### src/rtl/byte_write_sdpram.sv
// byte_write_sdpram
// Simple dual-port RAM with one byte-strobed write port and one read port
// on a common clock. Addresses are byte addresses; the word index is taken
// from the bits just above the byte offset, so higher bits alias modulo
// ADDR_DEPTH. Reads pass through a READ_LATENCY-deep pipeline in which
// each stage carries its own valid bit.
//
// Optional feature: define BYTE_WRITE_SDPRAM_RD_WR_FWD_EN for write-first
// behaviour on a same-index read/write collision. This adds a per-byte
// merge of the write data ahead of stage 1. When the macro is undefined,
// a colliding read returns the pre-write word.

module byte_write_sdpram #(
    parameter int ADDR_DEPTH   = 32,
    parameter int ADDR_WIDTH   = 32,
    parameter int DATA_WIDTH   = 32,
    parameter int READ_LATENCY = 2
) (
    input  logic                      clk,
    input  logic                      rst,
    input  logic                      wr_valid,
    input  logic [ADDR_WIDTH-1:0]     wr_address,
    input  logic [DATA_WIDTH-1:0]     wr_data,
    input  logic [DATA_WIDTH/8-1:0]   wr_strb,
    input  logic                      rd_valid,
    input  logic [ADDR_WIDTH-1:0]     rd_address,
    output logic [DATA_WIDTH-1:0]     rd_data,
    output logic                      rd_data_valid
);

    localparam int NUM_BYTES = DATA_WIDTH / 8;
    localparam int ADDR_LSB  = (NUM_BYTES > 1) ? $clog2(NUM_BYTES) : 0;
    localparam int IDX_W     = (ADDR_DEPTH > 1) ? $clog2(ADDR_DEPTH) : 1;

    // ------------------------------------------------------------------
    // Elaboration-time parameter checks
    // ------------------------------------------------------------------
    if ((DATA_WIDTH % 8) != 0) begin : g_chk_data_width
        $error("byte_write_sdpram: DATA_WIDTH must be a multiple of 8");
    end

    if ((ADDR_DEPTH < 2) || ((ADDR_DEPTH & (ADDR_DEPTH - 1)) != 0)) begin : g_chk_depth
        $error("byte_write_sdpram: ADDR_DEPTH must be a power of two and at least 2");
    end

    if ((READ_LATENCY < 1) || (READ_LATENCY > 4)) begin : g_chk_latency
        $error("byte_write_sdpram: READ_LATENCY must be in the range 1..4");
    end

`ifdef BYTE_WRITE_SDPRAM_RD_WR_FWD_EN
    // Per-byte merge: strobed bytes come from new_word, the rest from old_word.
    function automatic logic [DATA_WIDTH-1:0] byte_merge(
        input logic [DATA_WIDTH-1:0] old_word,
        input logic [DATA_WIDTH-1:0] new_word,
        input logic [NUM_BYTES-1:0]  strb
    );
        logic [DATA_WIDTH-1:0] merged;
        merged = old_word;
        for (int b = 0; b < NUM_BYTES; b++) begin
            if (strb[b]) begin
                merged[8*b +: 8] = new_word[8*b +: 8];
            end else begin
                merged[8*b +: 8] = old_word[8*b +: 8];
            end
        end
        return merged;
    endfunction
`endif

    // ------------------------------------------------------------------
    // Storage and address decode
    // ------------------------------------------------------------------
    logic [DATA_WIDTH-1:0]   mem_q [ADDR_DEPTH];

    logic [IDX_W-1:0]        wr_idx_s;
    logic [IDX_W-1:0]        rd_idx_s;
    logic                    wr_en_s;
    logic                    rd_en_s;
    logic [DATA_WIDTH-1:0]   rd_word_s;
    logic [DATA_WIDTH-1:0]   stage1_d;

    logic [DATA_WIDTH-1:0]   stage_data_q [READ_LATENCY];
    logic [READ_LATENCY-1:0] stage_vld_q;
    logic [READ_LATENCY-1:0] stage_vld_d;

    // Byte offset and bits above the index are intentionally ignored.
    logic                    unused_addr_s;
    assign unused_addr_s = ^{wr_address, rd_address};

    assign wr_idx_s  = wr_address[ADDR_LSB +: IDX_W];
    assign rd_idx_s  = rd_address[ADDR_LSB +: IDX_W];

    // Requests presented during reset are discarded.
    assign wr_en_s   = wr_valid & ~rst;
    assign rd_en_s   = rd_valid & ~rst;

    assign rd_word_s = mem_q[rd_idx_s];

    // Byte-enable write into the array; contents are deliberately not reset.
    always_ff @(posedge clk) begin
        if (wr_en_s) begin
            for (int b = 0; b < NUM_BYTES; b++) begin
                if (wr_strb[b]) begin
                    mem_q[wr_idx_s][8*b +: 8] <= wr_data[8*b +: 8];
                end
            end
        end
    end

    // Value captured by stage 1: memory word, optionally merged with a colliding write.
    always_comb begin
        stage1_d = rd_word_s;
`ifdef BYTE_WRITE_SDPRAM_RD_WR_FWD_EN
        if (wr_valid && (wr_idx_s == rd_idx_s)) begin
            stage1_d = byte_merge(rd_word_s, wr_data, wr_strb);
        end else begin
            stage1_d = rd_word_s;
        end
`endif
    end

    // ------------------------------------------------------------------
    // Read pipeline
    // ------------------------------------------------------------------

    // Valid bits shift one stage per cycle; stage 1 takes the new request.
    always_comb begin
        stage_vld_d    = '0;
        stage_vld_d[0] = rd_valid;
        for (int k = 1; k < READ_LATENCY; k++) begin
            stage_vld_d[k] = stage_vld_q[k-1];
        end
    end

    // Stage registers: reset clears valids and data, data loads only behind a valid.
    always_ff @(posedge clk) begin
        if (rst) begin
            stage_vld_q <= '0;
            for (int k = 0; k < READ_LATENCY; k++) begin
                stage_data_q[k] <= '0;
            end
        end else begin
            stage_vld_q <= stage_vld_d;
            if (rd_en_s) begin
                stage_data_q[0] <= stage1_d;
            end
            for (int k = 1; k < READ_LATENCY; k++) begin
                if (stage_vld_q[k-1]) begin
                    stage_data_q[k] <= stage_data_q[k-1];
                end
            end
        end
    end

    // The last stage drives the outputs directly and holds between results.
    assign rd_data       = stage_data_q[READ_LATENCY-1];
    assign rd_data_valid = stage_vld_q[READ_LATENCY-1];

endmodule

### config.mk
export PLATFORM = ihp-sg13g2
export DESIGN_NAME = byte_write_sdpram
export DESIGN_NICKNAME = d
export VERILOG_FILES = /design/src/rtl/byte_write_sdpram.sv
export SDC_FILE = /design/constraint.sdc
export NUM_CORES = 1
export LEC_CHECK = 0
export ABC_AREA = 1
export BUFFER_PORTS_ARGS = -buffer_cell sg13g2_buf_2
export CORE_MARGIN = 35
export CORE_UTILIZATION = 55
export DETAILED_ROUTE_END_ITERATION = 7
export PLACE_DENSITY = 0.77
export SETUP_SLACK_MARGIN = 0.2
export SLEW_MARGIN = 20
export SYNTH_ARGS = -nofsm -noshare
export SYNTH_HDL_FRONTEND = slang
export SYNTH_SLANG_ARGS = --single-unit
### constraint.sdc
create_clock -name clk -period 0.9 [get_ports clk]
set_input_delay 0.135 -clock clk [delete_from_list [all_inputs] [get_ports clk]]
set_output_delay 0.135 -clock clk [all_outputs]
set_load 0.02 [all_outputs]
# Word level (Yosys, flattened, before mapping)
# Memories as Yosys holds them, arrays and structs flattened.
# Cells that the tools add are included.
# totals
in_bits	104
reg_bits	2
wordCells	30
ramBits	1088
out_inout_bits	33
n_memories	2
# classes
bitwise_logic	5
n_mux	22
# memory_table
name	words	word_bits	rd	rd_ports_with_merged_regs	wr	line_no	text
mem_q	32	32	1	0	1	73	logic [DATA_WIDTH-1:0] mem_q [ADDR_DEPTH];
stage_data_q	2	32	2	0	2	82	logic [DATA_WIDTH-1:0] stage_data_q [READ_LATENCY];
# op_table
cell	count
32-bit two-way mux	2
1-bit two-way mux	20
1-bit AND	2
1-bit OR	2
1-bit NOT	1

# Longest topological paths before layout
# Gate-level depths: netlist of run 1.
# depth
depth_word	6
depth_mapped	12

# Worst setup path after synthesis of run 1
# OpenSTA, ideal clock, no wires.
# synth_timing
path_kind	input to register
start	input rst
end	memory mem_q[31][6]
setup_ns	0.126
path_slack_ns	-0.062
t_arrival_ns	0.836
stages	10
cell_sequence	buf_8 > inv_8 > and3_2 > buf_4 > buf_8 > nand2_2 > buf_8 > buf_8 > nand2_1 > o21ai_1
# synth_between
elab_chain_len	4
# synth_lines
item	line_no	text
start, declared	20	input logic rst,
1-bit NOT	94	assign wr_en_s = wr_valid & ~rst;
1-bit AND	94	
1-bit two-way mux	101	if (wr_en_s) begin
1-bit two-way mux (implied by the code)	104	mem_q[wr_idx_s][8*b +: 8] <= wr_data[8*b +: 8];
end, declared	73	
# No other way between the ends.

==> results of run 1 <==
[where the power goes]
| part | switching (mW) | total [mW] | internal (mW) |
|---|---|---|---|
| sequential | 1.48 | 72.3 | 70.8 |
| combinational | 5.80 | 10.5 | 4.71 |
| clock | 15.6 | 47.3 | 31.7 |
| total | 22.9 | 130 | 107 |
[layer usage]
layer	vias up	track usage, %	wire length (um)
Metal1	25101	-	-
Metal2	23034	27.14	121400
Metal3	1937	17.24	100400
Metal4	20	0.4311	14580
Metal5	-	0.04941	373
[critical path: stages, from the launching register on]
cell	delay [ns]
sg13g2_dfrbpq_1	0.21
sg13g2_inv_2	0.05
sg13g2_nand2_2	0.04
sg13g2_nand3_1	0.11
sg13g2_nand3_1	0.07
sg13g2_nand3_1	0.14
sg13g2_nand3_1	0.12
sg13g2_buf_4	0.12
sg13g2_nand3_1	0.08
sg13g2_nand2_2	0.04
[sequential cells by signal, summed over array words and instances, names as in the netlist]
signal and count:
stage_vld_q 2, mem_q 1024, stage_data_q 64
[cells in the mapped netlist (all sizes together)]
cell type	instances	share of area [%]
a21oi	64	0.68
nand2b	276	2.3
nor2	148	1.2
tiehi	1	0.0066
nand3	730	6.1
nand3b	66	0.77
nor2b	33	0.34
dfrbpq	1090	49
o21ai	1086	9.0
nand2	2063	14
and3	4	0.046
inv	314	1.6
nor3	6	0.083
buf	660	15
[cell type report]
class | count | area [um2] | area share [%]
Sequential cell | 1090 | 53620 | 40.44
Multi-Input combinational cell | 4476 | 39390 | 29.70
Timing Repair Buffer | 1509 | 20910 | 15.77
Clock buffer | 196 | 8891 | 6.705
Tie cell | 1090 | 7911 | 5.966
Inverter | 314 | 1878 | 1.416
[logic make-up after synthesis]
logic type,Yosys count,share of synthesized area [%]
AND/OR/NAND/NOR,3326,25.26
flip-flops,1090,48.87
other,1,0.006643
AO/OA/AOI/OAI,1150,9.698
buffers and inverters,974,16.16
[cells in the final DEF (no fill, tap or decap), types with 12 or more instances in the layout]
cell	count
sg13g2_nand3b_1	66
sg13g2_tiehi	1090
sg13g2_buf_16	242
sg13g2_nand3_1	730
sg13g2_inv_1	274
sg13g2_nand2b_1	270
sg13g2_a21oi_1	28
sg13g2_buf_4	275
sg13g2_dfrbpq_1	969
sg13g2_nor2_2	72
sg13g2_nand2_2	534
sg13g2_buf_8	342
sg13g2_buf_2	247
sg13g2_a21oi_2	36
sg13g2_dfrbpq_2	121
sg13g2_nor2b_2	21
sg13g2_o21ai_1	1086
sg13g2_inv_2	32
sg13g2_buf_1	579
sg13g2_nor2b_1	12
sg13g2_nand2_1	1529
sg13g2_nor2_1	76
sg13g2_dlygate4sd3_1	20
[worst min-delay path by stage]
stage                                       start                           endpoint  slack, ns  cells past startpoint
after floorplan            mem_q[6][14]$_DFFE_PP_             mem_q[6][14]$_DFFE_PP_       0.26                      2
after global placement    mem_q[17][17]$_DFFE_PP_            mem_q[17][17]$_DFFE_PP_       0.27                      2
after detailed placement  mem_q[17][16]$_DFFE_PP_            mem_q[17][16]$_DFFE_PP_       0.28                      2
after CTS                                     rst  stage_data_q[0][63]$_SDFFCE_PN0P_      0.008                      6
after global routing                  wr_data[29]            mem_q[14][29]$_DFFE_PP_       0.04                      3
final                                 wr_data[29]            mem_q[14][29]$_DFFE_PP_       0.12                      3
[repair_timing]
item	4_1_cts	5_1_grt
gates cloned	0	0
setup buffers	84	62
hold buffers	20	0
resized for setup	236	218
pin swaps	160	161
hold endpoints to repair	97	0
setup endpoints to repair	178	258
==> results.txt, run 1 <==
----------------------------------------------------
[Clock tree]
  CTS tree ... built
  Clock Tree Buf Depth ... 4
  Register clock-pin slew on the reported worst setup and hold paths ... about 0.030 ns
  Worst-Skew Late Latency ... approximately 0.42 ns
  Clk root buf ... sg13g2_buf_16
  Clock sinks ... 1090
  Number of clock buffers inserted by TritonCTS ... approximately 190
  Max H-tree Level ... 5

[Setup path]
  Start point of the critical path ... mem_q[26][13]$_DFFE_PP_
  Worst R2R Setup Slack ... -0.19 ns
  Kind of start point of the critical path ... flop
  Worst Path Arrival ... roughly 1.4 ns
  CP required ... around 1.2 ns
  Sort of element at the end of the critical path ... flop
  Cells on worst reg2reg path ... 9
  Startpoint of the lowest-slack register-to-register path ... mem_q[26][13]$_DFFE_PP_
  Highest net fanout along the worst path ... 2
  Reg2Reg Capture Point ... stage_data_q[0][13]$_SDFFCE_PN0P_
  CP Class ... flop to flop
  CP Capture Point ... stage_data_q[0][13]$_SDFFCE_PN0P_

[Place]
  Post-placement cell area ... between 100000 and 150000 um2
  Post-Place Cells ... approximately 8.3k
  Setup Slack @ Placement ... -0.7455 ns
  Detailed placement HPWL ... about 170000 um
  IO buf count ... 82
  Gp weighted congestion ... ~0.49

[Floorplan]
  Count of inserted tapcells ... 0
  DIE AREA ... 265900 um2
  Width of the die ... just over 500 um
  Starting density of the core ... between 50% and 60%
  Die height ... slightly above 500 um
  Core Rows ... 117
  Ports placed on the boundary ... roughly 140
  Area of the core region ... roughly 200000 um2

[Timing]
  Max transition margin ... a little over 80%
  Post-route setup TNS ... -1.486 ns
  Pins over their fanout limit ... 1
  Worst Max-Slew Pin Slew ... between 0.4 and 0.5 ns
  Final-layout worst hold slack ... between 0.1 and 0.15 ns
  Final worst slack ... -0.1890 ns
  Unrepaired setup endpoints after global routing ... true
  Fraction of the cycle the final worst path needs ... 121.0%
  Final clock skew ... 0.01510 ns
  Number of hold violations in the final report ... 0
  Maximum clock frequency ... 918.3 MHz
  Final Critical Period ... ~1.1 ns
  Final setup violation count ... 29
  Max Slew Vio Count ... 0

[GRT]
  Via count of the first global-routing pass ... around 50k
  Maximum number of pins on one net before global-route repair ... 17
  Global-route total usage across every layer ... 10.98%
  Congestion Overflow GR ... 0
  First-pass GRT wire length ... between 300000 and 400000 um
  Number of antenna violations at the first check in global routing ... 0

[Logic synthesis]
  FF+latch count, synth ... roughly 1.1k
  Post-synthesis cell type count ... 27
  Syn avg cell area ... 16.70 um2
  Synthesis Warnings ... 1
  Synthesized area ... 109300 um2
  Share of the yosys chip area belonging to registers ... between 40% and 50%
  Number of standard cells after synthesis ... between 6k and 7k

[Pwr]
  Total design power ... 130.2 mW
  Worst supply voltage drop on vdd ... around 33 mV
  Leakage power figure ... approximately 5000 nW
  Total power density per cell area ... 981.6 nW/um2

[Cells and area]
  Ant diodes ... 0
  Final standard cell count with taps included and fillers excluded ... 8675
  Total non-filler cell area in the finished layout ... ~130000 um2
  Layout overhead on the synthesized area ... 21.37%
  Post-layout util ... 67.31%
  Fill count ... 8927
  Post-layout net count ... a little under 9k
  Fraction of final layout cells with drive strength greater than 1 ... roughly 22%

[Hold path]
  Type of the tightest min-delay check ... input pin to flop

[Status]
  Status ... finished, violations left
  Violations in the final reports ... fanout limit, setup timing

[Drt]
  DR vias ... between 50k and 60k
  Count of nets left with antenna violations after detail routing ... 0
  Post-detailed-route DRC marker count ... 0
  Detail-routed net length per standard cell ... 27.29 um
  DR vias/cell ... 5.774
  Starting DRT DRC Count ... 3131
  Wire length reported by the detailed router ... ~240000 um
  Number of search-and-repair iterations in the first detailed-routing pass ... 5

[Run]
  Maximum Capacitance Violations ... 0

----------------------------------------------------
Power figures use the tool's default switching activity.
==> run 2: changes to the inputs <==
==> constraint.sdc (replaced) <==
create_clock -name clk -period 0.9 [get_ports clk]
set_input_delay 0.09 -clock clk [delete_from_list [all_inputs] [get_ports clk]]
set_output_delay 0.09 -clock clk [all_outputs]
set_load 0.02 [all_outputs]
==> results.txt, run 2 (synthesis results as in run 1) <==
----------------------------------------------------
[Clock tree]
  Clock sinks ... 1090
  Register clock-pin slew on the reported worst setup and hold paths ... roughly 0.030 ns
  Clock Tree Buf Depth ... 4
  CTS tree ... built
  Max H-tree Level ... 5
  Number of clock buffers inserted by TritonCTS ... between 150 and 200
  Worst-Skew Late Latency ... around 0.42 ns
  Clk root buf ... sg13g2_buf_16

[Floorplan]
  Ports placed on the boundary ... approximately 140
  Starting density of the core ... a little under three fifths
  Die height ... 515.7 um
  Core Rows ... roughly 120
  DIE AREA ... 265900 um2
  Area of the core region ... ~200000 um2
  Count of inserted tapcells ... 0
  Width of the die ... approximately 520 um

[Timing]
  Pins over their fanout limit ... 1
  Max Slew Vio Count ... 0
  Fraction of the cycle the final worst path needs ... 120.6%
  Number of hold violations in the final report ... 0
  Max transition margin ... 81.89%
  Final Critical Period ... between 1 and 1.5 ns
  Worst Max-Slew Pin Slew ... 0.4542 ns
  Final worst slack ... -0.1856 ns
  Final clock skew ... between 0.01 and 0.015 ns
  Unrepaired setup endpoints after global routing ... true
  Final setup violation count ... 29
  Maximum clock frequency ... 921.1 MHz

[GRT]
  Number of antenna violations at the first check in global routing ... 0
  Via count of the first global-routing pass ... 48.77k
  Global-route total usage across every layer ... a little over a tenth
  Maximum number of pins on one net before global-route repair ... 17
  Congestion Overflow GR ... 0
  First-pass GRT wire length ... 350400 um

[Hold path]
  Type of the tightest min-delay check ... input pin to flop

[Drt]
  Post-detailed-route DRC marker count ... 0
  DR vias/cell ... 5.758
  Starting DRT DRC Count ... between 3k and 4k
  Count of nets left with antenna violations after detail routing ... 0
  DR vias ... around 50k
  Number of search-and-repair iterations in the first detailed-routing pass ... 7
  Wire length reported by the detailed router ... roughly 230000 um
  Detail-routed net length per standard cell ... ~27 um

[Status]
  Violations in the final reports ... fanout limit, setup timing
  Status ... finished, violations left

[Cells and area]
  Layout overhead on the synthesized area ... 20.54%
  Post-layout util ... between 60% and 70%
  Total non-filler cell area in the finished layout ... approximately 130000 um2
  Register ranked first by flip-flop count ... mem_q
  Post-layout net count ... between 8k and 9k
  Fraction of final layout cells with drive strength greater than 1 ... between 20% and 30%
  Ant diodes ... 0
  Most frequent standard cell in the layout excluding fill and tap cells ... sg13g2_nand2_1
  Largest register FFs ... a little over 1k
  Most used cells in the layout excluding fill and tap cells ... sg13g2_nand2_1 (1539), sg13g2_tiehi (1090), sg13g2_o21ai_1 (1086), sg13g2_dfrbpq_1 (957), sg13g2_nand3_1 (730)
  Biggest registers after layout ... mem_q (1024), stage_data_q (64), stage_vld_q (2)

[Setup path]
  Kind of start point of the critical path ... flop
  Sort of element at the end of the critical path ... flop
  Highest net fanout along the worst path ... 2
  CP required ... between 1 and 1.5 ns
  CP Class ... flop to flop
  Worst Path Arrival ... ~1.4 ns

[Pwr]
  Leakage power figure ... approximately 5100 nW
  Worst supply voltage drop on vdd ... 38.48 mV
  Total power density per cell area ... about 1000 nW/um2

[Place]
  IO buf count ... just over 80
  Detailed placement HPWL ... ~180000 um
  Post-placement cell area ... ~120000 um2
  Gp weighted congestion ... 0.4897

[Run]
  Maximum Capacitance Violations ... 0

----------------------------------------------------
==> run 2: changes by cell type in the layout (fill, tap and decap cells not counted), moves of 5 or more <==
| cell | delta |
|---|---|
| sg13g2_nand2_1 | +10 |
| sg13g2_nand2_2 | -10 |
| sg13g2_dfrbpq_2 | +12 |
| sg13g2_buf_1 | +5 |
| sg13g2_buf_8 | -26 |
| sg13g2_buf_16 | -6 |
| sg13g2_dfrbpq_1 | -12 |
==> run 2: routing by layer <==
layer / wire length [um] / GRT usage (%)
Metal5: 482 / 0.02787
Metal4: 13980 / 0.5517
Metal3: 98290 / 16.95
Metal2: 121700 / 27.37
==> run 2: power breakdown <==
| group | switching, mW | internal (mW) | total [mW] |
|---|---|---|---|
| combinational | 5.75 | 4.67 | 10.4 |
| sequential | 1.47 | 70.9 | 72.3 |
| clock | 15.5 | 31.7 | 47.1 |
| total | 22.7 | 107 | 130 |
==> run 2: final cells by class <==
class,instances,area (um2)
clock buffers,196,8891
inverters,314,1862
multi-input cells,4476,39310
flip-flops and latches,1090,53640
fillers,9081,65310
repair buffers,1484,20080
tie cells,1090,7911
==> run 2: worst paths after layout <==
check,end,depth (start not counted),from,slack (ns)
max,stage_data_q[0][20]$_SDFFCE_PN0P_,7,mem_q[26][20]$_DFFE_PP_,-0.19
min,mem_q[16][4]$_DFFE_PP_,3,wr_data[4],0.09
max reg2reg,stage_data_q[0][20]$_SDFFCE_PN0P_,7,mem_q[26][20]$_DFFE_PP_,-0.19
min reg2reg,mem_q[4][9]$_DFFE_PP_,2,mem_q[4][9]$_DFFE_PP_,0.28
==> run 2: repair_timing <==
action                     4_1_cts  5_1_grt
setup endpoints to repair      129      259
gates resized for setup        205      196
setup buffers                   70       46
pin swaps                      171      150
hold endpoints to repair       134        0
hold buffers                    23        0
==> run 2: worst max-delay path, stage by stage (launching register included) <==
cell	delay (ns)
sg13g2_dfrbpq_1	0.19
sg13g2_nor2_2	0.06
sg13g2_nand3b_1	0.09
sg13g2_nand3_1	0.11
sg13g2_nand3_1	0.08
sg13g2_nand3_1	0.24
sg13g2_nand3_1	0.14
sg13g2_nand2_2	0.05
==> run 2: per-stage QoR <==
| stage | power [mW] | instances | hold slack [ns] | setup WS, ns | setup TNS, ns |
|---|---|---|---|---|---|
| final | 129.9 | 8650 | 0.09001 | -0.1856 | -1.989 |
| after global routing | 132.9 | 8650 | 0.01868 | -0.2040 | -3.887 |
| after CTS | 129.3 | 8604 | -0.01489 | -0.1370 | -1.296 |
| after detailed placement | 82.21 | 8315 | 0.2783 | -0.8828 | -248.82 |
| after global placement | 81.76 | 8308 | 0.2745 | -0.5968 | -220.64 |
| after floorplan | 79.09 | 7630 | 0.2412 | -0.006489 | -0.01392 |
==> run 3: changes to the inputs <==
--- a/config.mk
+++ b/config.mk
@@ -8,9 +8,8 @@
 export ABC_AREA = 1
 export BUFFER_PORTS_ARGS = -buffer_cell sg13g2_buf_2
 export CORE_MARGIN = 35
-export CORE_UTILIZATION = 55
+export CORE_UTILIZATION = 40
 export DETAILED_ROUTE_END_ITERATION = 7
-export PLACE_DENSITY = 0.77
 export SETUP_SLACK_MARGIN = 0.2
 export SLEW_MARGIN = 20
 export SYNTH_ARGS = -nofsm -noshare
==> results.txt, run 3 (synthesis results as in run 1) <==
----------------------------------------------------
[Setup path]
  CP Class ... flop to flop
  Highest net fanout along the worst path ... 2
  Kind of start point of the critical path ... flop
  Critical path, cell by cell ... nor2_2 > nand3b_1 > nand3_1 > nand3_1 > nand3_1 > nand3_1 > nand2_2
  Longest individual stage delay on the worst path ... about 0.23 ns
  Sort of element at the end of the critical path ... flop
  Worst Path Arrival ... 1.41 ns
  Most used cell along the critical path ... sg13g2_nand3_1
  Slowest cell on the critical path ... sg13g2_nand3_1
  Worst R2R Setup Slack ... -0.21 ns
  CP required ... ~1.2 ns

[Timing]
  Final clock skew ... around 0.015 ns
  Max transition margin ... ~87%
  Worst Max-Slew Pin Slew ... between 0.3 and 0.4 ns
  Maximum clock frequency ... ~900 MHz
  Unrepaired setup endpoints after global routing ... true
  Pins over their fanout limit ... 1
  Final setup violation count ... 30
  Max Slew Vio Count ... 0
  Final Critical Period ... roughly 1.1 ns
  Final worst slack ... -0.2089 ns
  Fraction of the cycle the final worst path needs ... 123.2%
  Number of hold violations in the final report ... 0

[Cells and area]
  Most used cells in the layout excluding fill and tap cells ... sg13g2_nand2_1 (1538), sg13g2_tiehi (1090), sg13g2_o21ai_1 (1086), sg13g2_dfrbpq_1 (980), sg13g2_nand3_1 (730)
  Final standard cell count with taps included and fillers excluded ... ~8.7k
  Largest register FFs ... slightly above 1k
  Register ranked first by flip-flop count ... mem_q
  Biggest registers after layout ... mem_q (1024), stage_data_q (64), stage_vld_q (2)
  Layout overhead on the synthesized area ... 21.04%
  Ant diodes ... 0
  Fraction of final layout cells with drive strength greater than 1 ... 21.70%
  Post-layout net count ... 8828
  Most frequent standard cell in the layout excluding fill and tap cells ... sg13g2_nand2_1

[Floorplan]
  Width of the die ... around 590 um
  Count of inserted tapcells ... 0
  Die height ... between 500 and 600 um
  Ports placed on the boundary ... around 140
  Core Rows ... ~140
  DIE AREA ... ~350000 um2
  Area of the core region ... about 270000 um2
  Starting density of the core ... approximately two fifths

[Drt]
  DR vias/cell ... approximately 5.5
  Post-detailed-route DRC marker count ... 0
  Count of nets left with antenna violations after detail routing ... 0
  Detail-routed net length per standard cell ... between 20 and 30 um
  Number of search-and-repair iterations in the first detailed-routing pass ... 5
  Starting DRT DRC Count ... 2388
  DR vias ... a little under 50k
  Wire length reported by the detailed router ... between 200000 and 250000 um

[Run]
  Maximum Capacitance Violations ... 0

[Clock tree]
  Max H-tree Level ... 5
  Number of clock buffers inserted by TritonCTS ... approximately 190
  CTS tree ... built
  Clock sinks ... approximately 1.1k
  Clk root buf ... sg13g2_buf_16
  Register clock-pin slew on the reported worst setup and hold paths ... around 0.02 ns
  Worst-Skew Late Latency ... roughly 0.43 ns
  Clock Tree Buf Depth ... 4

[Status]
  Violations in the final reports ... fanout limit, setup timing
  Status ... finished, violations left

[GRT]
  Number of antenna violations at the first check in global routing ... 4
  Via count of the first global-routing pass ... between 40k and 50k
  Maximum number of pins on one net before global-route repair ... 17
  Congestion Overflow GR ... 0
  Global-route total usage across every layer ... 8.270%
  First-pass GRT wire length ... about 350000 um

[Place]
  Gp weighted congestion ... about 0.47
  IO buf count ... slightly above 80
  Post-Place Cells ... approximately 8.4k
  Setup Slack @ Placement ... -0.6774 ns
  Detailed placement HPWL ... between 150000 and 200000 um

[Hold path]
  Type of the tightest min-delay check ... input pin to flop

[Pwr]
  Total power density per cell area ... about 980 nW/um2
  Worst supply voltage drop on vdd ... ~38 mV
  Leakage power figure ... around 9500 nW
  Total design power ... around 130 mW

----------------------------------------------------
run 3: cell count changes in the layout (fill, tap and decap cells not counted), sizes merged:
cell and change:
buf +72, dlygate4sd3 +10
run 3: stage by stage:
stage                     util, %  hold WS, ns  TNS [ns]  cell area (um2)
after CTS                   48.54    0.0009036    -1.415           131300
after detailed placement    44.54       0.2779   -208.68           120500
final                       48.90       0.1242    -1.697           132200
after floorplan                 -       0.2412  -0.01392           118500
after global placement      44.53       0.2739   -197.34           120400
after global routing        48.90      0.02141    -4.531           132200
run 3: final timing paths:
kind	from	endpoint	cells after the start
worst max-delay path	mem_q[28][13]$_DFFE_PP_	stage_data_q[0][13]$_SDFFCE_PN0P_	7
worst min-delay path	rst	stage_vld_q[0]$_SDFF_PP0_	4
worst max register to register	mem_q[28][13]$_DFFE_PP_	stage_data_q[0][13]$_SDFFCE_PN0P_	7
worst min register to register	mem_q[13][29]$_DFFE_PP_	mem_q[13][29]$_DFFE_PP_	2
run 3: final cells by class:
type,count,area [um2]
clock buffer,196,8891
fill,15609,138200
inverter,314,1842
multi-input combinational,4476,39310
sequential,1090,53600
tie,1090,7911
timing repair buffer,1566,20700
run 3: repair_timing:
action | CTS | global route
pin swaps | 128 | 127
gates resized for setup | 173 | 148
setup buffers | 54 | 63
hold buffers | 33 | 0
endpoints found under the setup margin | 98 | 114
endpoints found under the hold margin | 264 | 0
run 3: report_power, final:
group          total (mW)  switching [mW]  internal, mW
clock                47.2            15.6          31.7
sequential           72.2            1.37          70.8
combinational        10.3            5.64          4.67
run 3: routing by layer:
layer	up-vias	wire length [um]	track usage [%]
Metal1	25208	-	-
Metal2	21973	120400	19.78
Metal3	1010	103100	13.70
Metal4	12	8047	0.1329
Metal5	-	94	0
run 3: critical path: cells and delay by family (launching register included):
family / cells / cell delay, ns
simple gates: 7 / 0.80
flops: 1 / 0.18
